File: src/rtl/multiplier_n_bit_seq.sv
// Sequential radix-2 shift-add multiplier, unsigned or two's-complement.
// One partial product is accumulated per RUN cycle; the product is split
// into a low half (o_fu0) and a high half (o_fu1).
module multiplier_n_bit_seq #(
   parameter int WIDTH = 4
) (
   input  logic             i_clk,
   input  logic             i_rst,
   input  logic             i_start,
   input  logic             i_signed,
   input  logic [WIDTH-1:0] i_a,
   input  logic [WIDTH-1:0] i_b,
   output logic             o_busy,
   output logic             o_done,
   output logic [WIDTH-1:0] o_fu0,
   output logic [WIDTH-1:0] o_fu1
);

   localparam int CNT_W = $clog2(WIDTH + 1);
   localparam int PW    = 2 * WIDTH;

   typedef enum logic [1:0] {
      IDLE = 2'd0,
      RUN  = 2'd1,
      DONE = 2'd2
   } state_t;

   state_t           state;
   state_t           state_next;
   logic             accept;
   logic             last_step;

   logic [WIDTH-1:0] mcand;
   logic [WIDTH-1:0] mplier;
   logic             neg;
   logic [CNT_W-1:0] cnt;
   logic [PW-1:0]    acc;
   logic [PW-1:0]    addend;
   logic [PW-1:0]    acc_step;
   logic [PW-1:0]    product;

   logic [WIDTH-1:0] a_mag;
   logic [WIDTH-1:0] b_mag;
   logic             neg_in;

   // Operand magnitudes; the most-negative value negates to 2^(WIDTH-1),
   // which is still exact as an unsigned WIDTH-bit number.
   assign a_mag  = (i_signed && i_a[WIDTH-1]) ? -i_a : i_a;
   assign b_mag  = (i_signed && i_b[WIDTH-1]) ? -i_b : i_b;
   assign neg_in = i_signed & (i_a[WIDTH-1] ^ i_b[WIDTH-1]);

   // The final step is folded into the result so RUN lasts exactly WIDTH cycles.
   assign last_step = (cnt == CNT_W'(WIDTH - 1));
   assign addend    = PW'(mcand) << cnt;
   assign acc_step  = mplier[0] ? (acc + addend) : acc;

   // State register; reset has priority over any request.
   always_ff @(posedge i_clk) begin
      // NOTE: sequential state is written with <= only, so every register
      // in this block samples the pre-edge values of the others.
      if (i_rst) begin
         state <= IDLE;
      end else begin
         state <= state_next;
      end
   end

   // Next-state, handshake outputs and accept strobe.
   always_comb begin
      // NOTE: every output of this block gets a default first; a path that
      // left one unassigned would infer a latch.
      state_next = state;
      o_busy     = 1'b0;
      o_done     = 1'b0;
      accept     = 1'b0;
      unique case (state)
         IDLE: begin
            if (i_start) begin
               state_next = RUN;
               accept     = 1'b1;
            end
         end
         RUN: begin
            o_busy = 1'b1;
            if (last_step) begin
               state_next = DONE;
            end
         end
         DONE: begin
            o_done = 1'b1;
            if (i_start) begin
               state_next = RUN;
               accept     = 1'b1;
            end else begin
               state_next = IDLE;
            end
         end
         default: begin
            state_next = IDLE;
         end
      endcase
   end

   // Datapath: capture operands on accept, shift-add during RUN, publish on the last step.
   always_ff @(posedge i_clk) begin
      // NOTE: operand registers are reset along with the accumulator so the
      // datapath never holds stale values after reset; this is cheap at this size.
      if (i_rst) begin
         mcand   <= '0;
         mplier  <= '0;
         neg     <= 1'b0;
         cnt     <= '0;
         acc     <= '0;
         product <= '0;
      end else if (accept) begin
         mcand  <= a_mag;
         mplier <= b_mag;
         neg    <= neg_in;
         cnt    <= '0;
         acc    <= '0;
      end else if (state == RUN) begin
         acc    <= acc_step;
         mplier <= mplier >> 1;
         cnt    <= cnt + 1'b1;
         if (last_step) begin
            product <= neg ? -acc_step : acc_step;
         end
      end
   end

   assign o_fu0 = product[WIDTH-1:0];
   assign o_fu1 = product[PW-1:WIDTH];

endmodule

File: config.mk
export PLATFORM = asap7
export DESIGN_NAME = multiplier_n_bit_seq
export DESIGN_NICKNAME = d
export VERILOG_FILES = /design/src/rtl/multiplier_n_bit_seq.sv
export SDC_FILE = /design/constraint.sdc
export NUM_CORES = 1
export LEC_CHECK = 0
export ABC_AREA = 0
export ABC_CLOCK_PERIOD_IN_PS = 580
export BUFFER_PORTS_ARGS = -buffer_cell BUFx2_ASAP7_75t_R
export CORE_ASPECT_RATIO = 1.75
export CORE_MARGIN = 1
export CORE_UTILIZATION = 38
export CORNER = WC
export DETAILED_ROUTE_END_ITERATION = 10
export GPL_ROUTABILITY_DRIVEN = 0
export SYNTH_ARGS = -nofsm -noshare
export SYNTH_HDL_FRONTEND = slang
export SYNTH_SLANG_ARGS = --single-unit
File: constraint.sdc
# times in ps, capacitances in fF
create_clock -name i_clk -period 580 [get_ports i_clk]
set_clock_uncertainty 5 [all_clocks]
set_input_delay 87 -clock i_clk [delete_from_list [all_inputs] [get_ports i_clk]]
set_output_delay 87 -clock i_clk [all_outputs]
set_load 10 [all_outputs]
==> metrics.md, run 1 <==
| Metric | Value |
|---|---|
| Post-synthesis sequential area ratio | 25.8% |
| Clock Root Buffer | BUFx4 |
| Top FF cell, synth | DFFHQNx1 |
| Mapped Nets | 295 |
| Drt drc | 0 |
| Yosys top cell area share | 25.8% |
| Max_slew headroom | 32.0% |
| Die Y-Extent | 14.5 µm |
| I/O pin total | 22 |
| Buffers on Ports | 21 |
| Post-Syn Area | 33.9 µm² |
| Area leader, netlist | DFFHQNx1 |
| Reg-to-reg slack, setup | -49 ps |
| Total CTS buffers | 5 |
| Initial core utilization | 39.4% |
| Post-Route WL | 679 µm |
| Share of cells above drive strength 1 | 50.9% |
| Setup crit end kind | register |
| Latest clock arrival within the worst-skew pair | 80 ps |
| TritonRoute pass-1 iters | 3 |
| First-pass GRT wire length | 1090 µm |
| Distinct cells, synth | 36 |
| Failing checks | setup timing |
| Detailed placer's ending HPWL | 547 µm |
| RSZ-0062 raised after global routing | yes |
| #FFs+latches synth | 30 |
| Fmax | 1590 MHz |
| Hold depth | 2 |
| P&R area growth vs syn | 21.4% |
| Crit Path Class | register to register |
| Synth Instances | 283 |
| Largest net degree at the start of global routing | 17 |
| Worst EP arrival | 688 ps |
| WP data required | 639 ps |
| Full die area | 132 µm² |
| Maxcap violations | 0 |
| Clock sink total | 30 |
| H-tree levels | 2 |
| Worst-Margin Slew | 218 ps |
| WL M3 | 399 µm |
| Dpl ws | -58.6 ps |
| Vias/cell | 5.91 |
| Vias in the first global route | 2452 |
| Final Hold Vio Count | 0 |
| Setup WS post-layout | -49.1 ps |
| CTS tree | done |
| Final slew viol count | 0 |
| Max rail drop VDD | 0.000968 V |
| Syn_area_per_cell | 0.120 µm² |
| Gr usage total | 6.48% |
| Wire per inst | 1.61 µm |
| Min-Delay Path Class | input port to register |
| Remaining antenna violation count | 0 |
| Final min period | 629 ps |
| Cell row count | 45 |
| GR Overflow Total | 0 |
| Initial DRC Count | 51 |
| Horiz. Die Dim | 9.14 µm |
| Depth of the most critical reg-to-reg path | 12 |
| Worst-path clk slew | 33 ps |
| CP startpoint kind | register |
| Routed M2 length | 223 µm |
| Outcome | finished with violations |
| Asr flop ratio synth | 0% |
| Final Cell Area | 41.1 µm² |
| Ant diodes | 0 |
| Core area | 85.9 µm² |
| Non-filler cells, final | 422 |
| Placed Area | 39.0 µm² |
| DR WL M4 | 35 µm |
| Pwr/cell area | 3510 nW/µm² |
| Final setup vio count | 8 |
| Tcrit/Tclk final | 108% |
| Ranking of synthesized cells by area | DFFHQNx1 26%, NAND2x1 8.0%, OA211x2 7.6% |
| Nets | 343 |
| Lkg Pwr | 550 nW |
| Inst Count DP | 406 |
| Syn. warnings | 1 |
| Worst-path maximum fanout | 4 |
| CTS Buffer Depth | 2 |
| Vias | 2492 |
## state kept, by name (all words and copies together) (netlist names)
register  flops
product       8
mcand         4
cnt           3
acc           8
state         2
mplier        4
neg           1
## cell usage in the layout, fill, tap and decap left out, types with 2 or more instances in the layout
master	Yosys	routed
BUFx4	0	5
AOI22x1	2	2
OA31x2	3	3
OR5x1	2	2
DFFHQNx1	30	30
NOR2x1	9	9
OA21x2	15	15
NAND2x1	31	31
AO21x1	18	18
AND3x1	9	8
XOR2x2	7	7
AO221x1	2	2
OR4x1	4	4
BUFx3	4	5
OAI22x1	3	3
INVx1	30	29
OR3x1	11	11
AND2x2	15	15
BUFx2	24	62
XNOR2x1	2	2
OAI21x1	5	5
BUFx6f	1	3
XNOR2x2	14	14
AOI21x1	4	4
OA211x2	22	22
OR2x2	4	4
## logic make-up after synthesis
family                   count (synthesis)  synth area share, %
AND/OR/NAND/NOR                         89                 23.7
adder cells (fa/ha/maj)                  1                0.388
XOR/XNOR                                23                 11.0
flip-flops                              30                 25.8
AO/OA/AOI/OAI                           81                 28.6
buffers and inverters                   59                 10.5
## synth_stat cells, types with 3 or more instances
cell and n:
NOR2x1 9, XNOR2x2 14, OA211x2 22, OR2x2 4, OA21x2 15, AND2x2 15
AOI21x1 4, OR3x1 11, OR4x1 4, BUFx2 24, AO21x1 18, AND3x1 9
XOR2x2 7, OAI21x1 5, OAI22x1 3, INVx1 30, NAND2x1 31, OA31x2 3
BUFx3 4, DFFHQNx1 30
## power breakdown
part	switching (mW)	total [mW]	internal, mW	leakage, nW
combinational	0.0180	0.0388	0.0203	447
sequential	0.00253	0.0537	0.0511	78.8
clock	0.0182	0.0519	0.0337	24.3
total	0.0387	0.144	0.105	550
## per-stage QoR
stage,utilization [%],hold slack (ps),TNS (ps),power [mW]
finish,47.8,33.7,-249,0.144
global route,47.8,33.4,-367,0.149
CTS,47.4,34.8,-197,0.145
detailed placement,45.4,93.4,-287,0.0929
global placement,45.4,93.1,-286,0.0927
floorplan,-,89.8,-102,0.0856
## worst max-delay path: stages (launching register included)
cell and delay (ps):
DFFHQNx1 109, NAND2x2 28, OR4x1 70, MAJx2 56
BUFx2 34, AOI22x1 31, OA211x2 47, OA21x2 34
XNOR2x2 57, AO31x2 33, OA211x2 57, XNOR2x1 34
AOI21x1 18
## final cells by class
class / count / area (µm²)
well taps: 90 / 2.62
flip-flops and latches: 30 / 8.75
multi-input cells: 194 / 21.8
repair buffers: 70 / 5.39
inverters: 30 / 1.33
fillers: 471 / 44.8
clock buffers: 8 / 1.27
## repair_timing
item | in CTS | in global routing
endpoints found under the setup margin | 7 | 8
setup buffers | 4 | 4
gates cloned | 0 | 0
pin swaps | 4 | 10
hold buffers | 0 | 0
gates resized for setup | 7 | 3
## path summary, 6_finish.rpt
check	endpoint	startpoint
setup / recovery	product[7]	cnt[2]
hold reg to reg	product[7]	product[7]
hold / removal	state[0]	i_rst
setup reg to reg	product[7]	cnt[2]
## layer usage
layer	vias up	track usage [%]	part of all wire, %
M1	1047	-	-
M2	1350	10.6	33
M3	78	16.2	59
M4	17	1.57	5.2
M5	0	2.48	3.1
M6	0	0	0
M7	-	0	0
Note: power is estimated with default switching activity, not from simulation.
==> run 2, diff against run 1 <==
--- a/config.mk
+++ b/config.mk
@@ -5,7 +5,7 @@
 export SDC_FILE = /design/constraint.sdc
 export NUM_CORES = 1
 export LEC_CHECK = 0
-export ABC_AREA = 0
+export ABC_AREA = 1
 export ABC_CLOCK_PERIOD_IN_PS = 580
 export BUFFER_PORTS_ARGS = -buffer_cell BUFx2_ASAP7_75t_R
 export CORE_ASPECT_RATIO = 1.75
==> run 2 against run 1 <==
Net effect: the run now ends clean; total power fell by 17%; non-clock buffer count fell by 39; maximum frequency rose by 14%; worst setup slack improved by 75 ps; die area fell by 1.9%; clock-buffer cell count fell by 2; critical endpoint is now product[6]; largest cell class unchanged.
==> metrics.md, run 2 <==
| Metric | Value |
|---|---|
| Outcome | complete, no violations |
| Cell row count | 45 (unchanged) |
| Core area | 85.3 µm² (-0.76%) |
| Initial core utilization | 38.8% (-0.62 points) |
| TritonRoute pass-1 iters | 2 (-1) |
| Setup tns final | 0 ps (+249 ps) |
| Final slew viol count | 0 (unchanged) |
| Die Y-Extent | 14.3 µm (-1.0%) |
| Worst-Margin Slew | 153 ps (-64.9 ps) |
| Crit Path Class | register to register |
| Final core occ | 44.1% (-3.8 points) |
| Routed M2 length | 195 µm (-13%) |
| Setup crit end kind | register |
| Full die area | 130 µm² (-1.9%) |
| Depth of the most critical reg-to-reg path | 12 (unchanged) |
| Vias in the first global route | 2271 (-7.4%) |
| Detailed placer's ending HPWL | 514 µm (-6.1%) |
| Setup WS post-layout | 25.9 ps (+75.1 ps) |
| Distinct cells, synth | 32 (-11%) |
| Most frequent cell after synthesis | INVx1 |
| GR Overflow Total | 0 (unchanged) |
| CP Launch Point | cnt[1] |
| WHS | 41.9 ps (+8.13 ps) |
| Drt drc | 0 (unchanged) |
| Dpl ws | 15.9 ps (+74.5 ps) |
| Tcrit/Tclk final | 95.5% (-13 points) |
| Worst-path clk slew | 29 ps (-4 ps) |
| I/O pin total | 22 (unchanged) |
| First-pass GRT wire length | 1010 µm (-6.9%) |
| Final min period | 554 ps (-75.1 ps) |
| Final Hold Vio Count | 0 (unchanged) |
| DR WL M4 | 28 µm (-20%) |
| Commonest cells post-synth | 40 x INVx1, 30 x DFFHQNx1, 29 x OA21x2, 23 x AOI21x1, 23 x NOR2x1 |
| Total CTS buffers | 5 (unchanged) |
| Maxcap violations | 0 (unchanged) |
| Fmax | 1800 MHz (+14%) |
| Share of cells above drive strength 1 | 35.8% (-15 points) |
| Post-Route WL | 622 µm (-8.4%) |
| Clock sink total | 30 (unchanged) |
| CTS Buffer Depth | 2 (unchanged) |
| R2R Path End | product[6] |
| Final Cell Area | 37.6 µm² (-8.5%) |
| RSZ-0062 raised after global routing | yes |
| Pwr/cell area | 3190 nW/µm² (-9.2%) |
| Asr flop ratio synth | 0% (unchanged) |
| Reg-to-reg slack, setup | 26 ps (+75 ps) |
| H-tree levels | 2 (unchanged) |
| #FFs+latches synth | 30 (unchanged) |
| Top FF cell, synth | DFFHQNx1 |
| WL M3 | 381 µm (-4.5%) |
| Lkg Pwr | 489 nW (-11%) |
| WP data required | 632 ps (-6 ps) |
| Mapped Nets | 294 (-0.34%) |
| Vias/cell | 5.61 (-5.0%) |
| Yosys top cell area share | 26.5% (+0.62 points) |
| Horiz. Die Dim | 9.05 µm (-0.92%) |
| Ant diodes | 0 (unchanged) |
| Placed Area | 36.7 µm² (-5.9%) |
| Remaining antenna violation count | 0 (unchanged) |
| Critical Path Sink | product[6] |
| Largest regs | acc (8), product (8) |
| Syn_area_per_cell | 0.117 µm² (-2.0%) |
| Synth Instances | 282 (-0.35%) |
| Worst EP arrival | 606 ps (-81 ps) |
| Buffers on Ports | 21 (unchanged) |
| Post-synthesis sequential area ratio | 26.5% (+0.62 points) |
| Clock Root Buffer | BUFx4 |
| Latest clock arrival within the worst-skew pair | 78 ps (-2 ps) |
| Max_slew headroom | 52.3% (+20 points) |
| Syn. warnings | 1 (unchanged) |
| Nets | 319 (-7.0%) |
| CTS tree | done |
| Post-CTS Hold Fix Bufs | 0 (unchanged) |
| Commonest non-fill, non-tap cell in the layout | INVx1 |
| Ranking of synthesized cells by area | DFFHQNx1 26%, OA21x2 9.0%, AOI21x1 8.1% |
| Most frequent cells in the layout | 40 x INVx1, 30 x DFFHQNx1, 29 x OA21x2 |
| Hold depth | 2 (unchanged) |
| Final setup vio count | 0 (-8) |
| Wire per inst | 1.57 µm (-2.6%) |
| Post-Syn Area | 33.1 µm² (-2.3%) |
| Fillers | 492 (+4.5%) |
| Initial DRC Count | 38 (-25%) |
| Worst r2r src | cnt[1] |
| Area leader, netlist | DFFHQNx1 |
| Max rail drop VDD | 0.000828 V (-14%) |
| Post-CTS Resized | 0 (-7) |
| Min-Delay Path Class | input port to register |
| Largest net degree at the start of global routing | 15 (-2) |
| Worst-path maximum fanout | 4 (unchanged) |
| P&R area growth vs syn | 13.7% |
| CP startpoint kind | register |
| Vias | 2227 (-11%) |
| Gr usage total | 6.41% (-0.063 points) |
## run 2: cell count changes in the layout (fill, tap and decap cells not counted), sizes merged, moves of 6 or more
cell / change
AOI21: +19
BUF: -41
INV: +17
NAND2: -10
NOR2: +19
OA21: +14
OA211: -19
OAI21: +11
OR3: -6
XNOR2: -14
XOR2: +9
## run 2: worst min-delay path by stage
stage / slack, ps / start / end
after detailed placement: 89 / mplier[1] / mplier[1]
final: 42 / i_a[0] / mcand[0]
after global routing: 38 / i_a[0] / mcand[0]
after floorplan: 86 / mplier[1] / mplier[1]
after CTS: 39 / i_a[0] / mcand[0]
after global placement: 91 / mplier[1] / mplier[1]
## run 2: timing repair
action,4_1_cts,5_1_grt
setup buffers,0,2
hold endpoints to repair,0,0
endpoints found under the setup margin,0,2
## run 2: area by class of cell
cell class | instances | area (µm²) | share of cell area (%)
multi-input combinational | 193 | 20.9 | 55.5
sequential | 30 | 8.75 | 23.3
tap | 90 | 2.62 | 6.98
timing repair buffer | 31 | 2.42 | 6.44
inverter | 46 | 2.25 | 5.97
clock buffer | 6 | 0.627 | 1.67
clock inverter | 1 | 0.0729 | 0.194
## run 2: power breakdown
part	switching, mW	leakage, nW	internal, mW	total (mW)
Combinational	0.0190	399	0.0153	0.0347
Sequential	0.00204	78.7	0.0512	0.0533
Clock	0.0168	11.2	0.0152	0.0319
Total	0.0378	489	0.0816	0.120
## run 2: metrics by stage
stage               power (mW)  cells
CTS                      0.121    395
global route             0.124    397
global placement        0.0896    388
finish                   0.120    397
floorplan               0.0852    282
detailed placement      0.0897    388
## run 2: layer usage
| metal | up-vias | part of all wire, % | global-route usage (%) |
|---|---|---|---|
| M3 | 60 | 61 | 15.8 |
| M5 | 0 | 2.7 | 2.37 |
| M7 | - | 0 | 0 |
| M6 | 0 | 0 | 0 |
| M2 | 1205 | 31 | 10.7 |
| M1 | 948 | - | - |
| M4 | 14 | 4.5 | 1.47 |
## run 2: cells by family (layout without fill, tap and decap cells)
kind of cell             count (synthesis)  after routing  synth area share (%)
XOR/XNOR                                18             18                  8.99
AND/OR/NAND/NOR                         82             82                  23.6
flip-flops                              30             30                  26.5
AO/OA/AOI/OAI                           92             92                  30.1
buffers and inverters                   59             84                  10.4
adder cells (fa/ha/maj)                  1              1                 0.397
## run 2: worst max-delay path: stages (launching register included)
cell      delay [ps]
DFFHQNx1         116
BUFx6f            48
NOR2x1            29
OA21x2            43
OA21x2            46
NOR2x2            25
NAND2x1           22
OAI21x1           25
XOR2x1            43
AOI21x1           31
OAI21x1           35
XOR2x1            46
AOI21x1           19
==> run 3, diff against run 2 <==
--- a/config.mk
+++ b/config.mk
@@ -10,10 +10,11 @@
 export BUFFER_PORTS_ARGS = -buffer_cell BUFx2_ASAP7_75t_R
 export CORE_ASPECT_RATIO = 1.75
 export CORE_MARGIN = 1
-export CORE_UTILIZATION = 38
+export CORE_UTILIZATION = 50
 export CORNER = WC
 export DETAILED_ROUTE_END_ITERATION = 10
-export GPL_ROUTABILITY_DRIVEN = 0
+export GPL_ROUTABILITY_DRIVEN = 1
+export PLACE_DENSITY = 0.73
 export SYNTH_ARGS = -nofsm -noshare
 export SYNTH_HDL_FRONTEND = slang
 export SYNTH_SLANG_ARGS = --single-unit
==> run 3 against run 2 <==
Net effect: sequential cell count stayed put; die area is 20% lower; largest cell class unchanged; hold slack worse by 3.9 ps; critical path type unchanged; via count is 2.6% higher; worst setup slack worse by 9.0 ps; critical path depth stayed put.
==> metrics.md, run 3 (same netlist as run 2, synthesis figures left out) <==
| Metric | Value |
|---|---|
| Pwr Total | 135 µW (+13%) |
| Vias/cell | 5.86 (+4.4%) |
| Max rail drop VDD | 0.00117 V (+41%) |
| Setup tns final | 0 ps (unchanged) |
| Multi-input logic area | 20.9 µm² (unchanged) |
| Crit Path Class | register to register |
| Max_slew headroom | 49.5% (-2.8 points) |
| Vias | 2285 (+2.6%) |
| Worst-path clk slew | 51 ps (+22 ps) |
| Buffers on Ports | 21 (unchanged) |
| Wire per inst | 1.58 µm (+0.98%) |
| P&R area growth vs syn | 14.8% |
| Cell row count | 39 (-13%) |
| Remaining antenna violation count | 0 (unchanged) |
| Latest clock arrival within the worst-skew pair | 79 ps (about the same) |
| H-tree levels | 2 (unchanged) |
| TritonRoute pass-1 iters | 2 (unchanged) |
| GR Overflow Total | 0 (unchanged) |
| Gr usage total | 7.81% (+1.4 points) |
| Setup crit end kind | register |
| Maxcap violations | 0 (unchanged) |
| GP Congestion | 0.538 |
| Largest regs | acc (8), product (8) |
| First-pass GRT wire length | 1010 µm (unchanged) |
| CTS tree | done |
| Horiz. Die Dim | 8.15 µm (-10%) |
| Most frequent cells in the layout | 39 x INVx1, 36 x BUFx2, 29 x OA21x2, 29 x DFFHQNx1 |
| Worst-Margin Slew | 162 ps (+8.85 ps) |
| Clock Root Buffer | BUFx2 |
| Commonest non-fill, non-tap cell in the layout | INVx1 |
| Worst EP arrival | 616 ps (+9 ps) |
| Placed Area | 36.5 µm² (-0.75%) |
| Min-Delay Path Class | input port to register |
| Clock sink total | 30 (unchanged) |
| CP startpoint kind | register |
| Die Y-Extent | 12.8 µm (-11%) |
| Tcrit/Tclk final | 97.1% (+1.5 points) |
| I/O pin total | 22 (unchanged) |
| Share of cells above drive strength 1 | 37.5% (+1.7 points) |
| Full die area | 104 µm² (-20%) |
| Lkg Pwr | 504 nW (+3.1%) |
| Initial core utilization | 51.5% (+13 points) |
| Pwr/cell area | 3560 nW/µm² (+12%) |
| Final slew viol count | 0 (unchanged) |
| Worst-path maximum fanout | 5 (+1) |
| Fmax | 1780 MHz (-1.6%) |
| Nets | 323 (+1.3%) |
| Vias in the first global route | 2321 (+2.2%) |
| Ant diodes | 0 (unchanged) |
| Post-Route WL | 617 µm (-0.80%) |
| Drt drc | 0 (unchanged) |
| Outcome | complete, no violations |
| Largest net degree at the start of global routing | 15 (unchanged) |
| Final Cell Area | 38.0 µm² (+0.93%) |
| Total area of sequential cells | 8.76 µm² (+0.17%) |
| Final Hold Vio Count | 0 (unchanged) |
| Initial DRC Count | 11 (-71%) |
| Detailed placer's ending HPWL | 499 µm (-2.8%) |
| CTS Buffer Depth | 2 (unchanged) |
| Total CTS buffers | 5 (unchanged) |
| Core area | 64.3 µm² (-25%) |
| WP data required | 633 ps (about the same) |
| Final setup vio count | 0 (unchanged) |
| RSZ-0062 raised after global routing | no |
| Fillers | 365 (-26%) |
| Final min period | 563 ps (+8.98 ps) |
-- run 3: report_power, final --
| group | total (mW) | switching [mW] | internal (mW) | leakage (nW) |
|---|---|---|---|---|
| combinational | 0.0353 | 0.0195 | 0.0154 | 404 |
| clock | 0.0467 | 0.0183 | 0.0284 | 20.7 |
| sequential | 0.0530 | 0.00204 | 0.0509 | 79.1 |
-- run 3: metal layers --
layer | wire length (µm) | part of all wire (%) | global-route usage (%)
M2 | 189 | 31 | 12.8
M3 | 378 | 61 | 19.9
M6 | 0 | 0 | 0
M7 | 0 | 0 | 0
M4 | 34 | 5.5 | 2.30
M5 | 15 | 2.4 | 2.30
-- run 3: worst paths after layout --
kind                                 from    endpoint  slack, ps  depth (start not counted)
worst max-delay path               cnt[1]  product[6]         17                         12
worst min-delay path                i_rst   mplier[2]         38                          2
worst max register to register     cnt[1]  product[6]         17                         12
worst min register to register  mplier[1]   mplier[1]         90                          1
-- run 3: timing repair --
action	CTS	global route
setup buffers	0	4
hold buffers	0	0
resized for setup	0	2
setup endpoints to repair	0	3
-- run 3: final cells by class --
cell class | count | area share, %
clock buffer | 8 | 2.96
inverter | 46 | 5.95
multi-input combinational | 193 | 55.0
sequential | 30 | 23.1
tap | 78 | 5.99
timing repair buffer | 35 | 7.03
-- run 3: through the flow --
step / std cells / setup slack, ps / hold WS (ps) / util, %
final: 390 / 17.0 / 38.0 / 59.1
after floorplan: 282 / 39.3 / 86.3 / -
after detailed placement: 378 / 7.80 / 89.5 / 56.8
after global routing: 390 / 0.368 / 32.6 / 59.1
after CTS: 386 / 3.63 / 37.4 / 58.5
after global placement: 378 / 16.3 / 89.5 / 56.8
-- run 3: critical path, cell delays in order (launching register included) --
cell and delay [ps]:
DFFHQNx2 119, BUFx3 45, NOR2x1 29, OA21x2 44
OA21x2 46, NOR2x2 25, NAND2x1 22, OAI21x1 25
XOR2x1 43, AOI21x1 37, OAI21x1 38, XOR2x1 46
AOI21x1 19
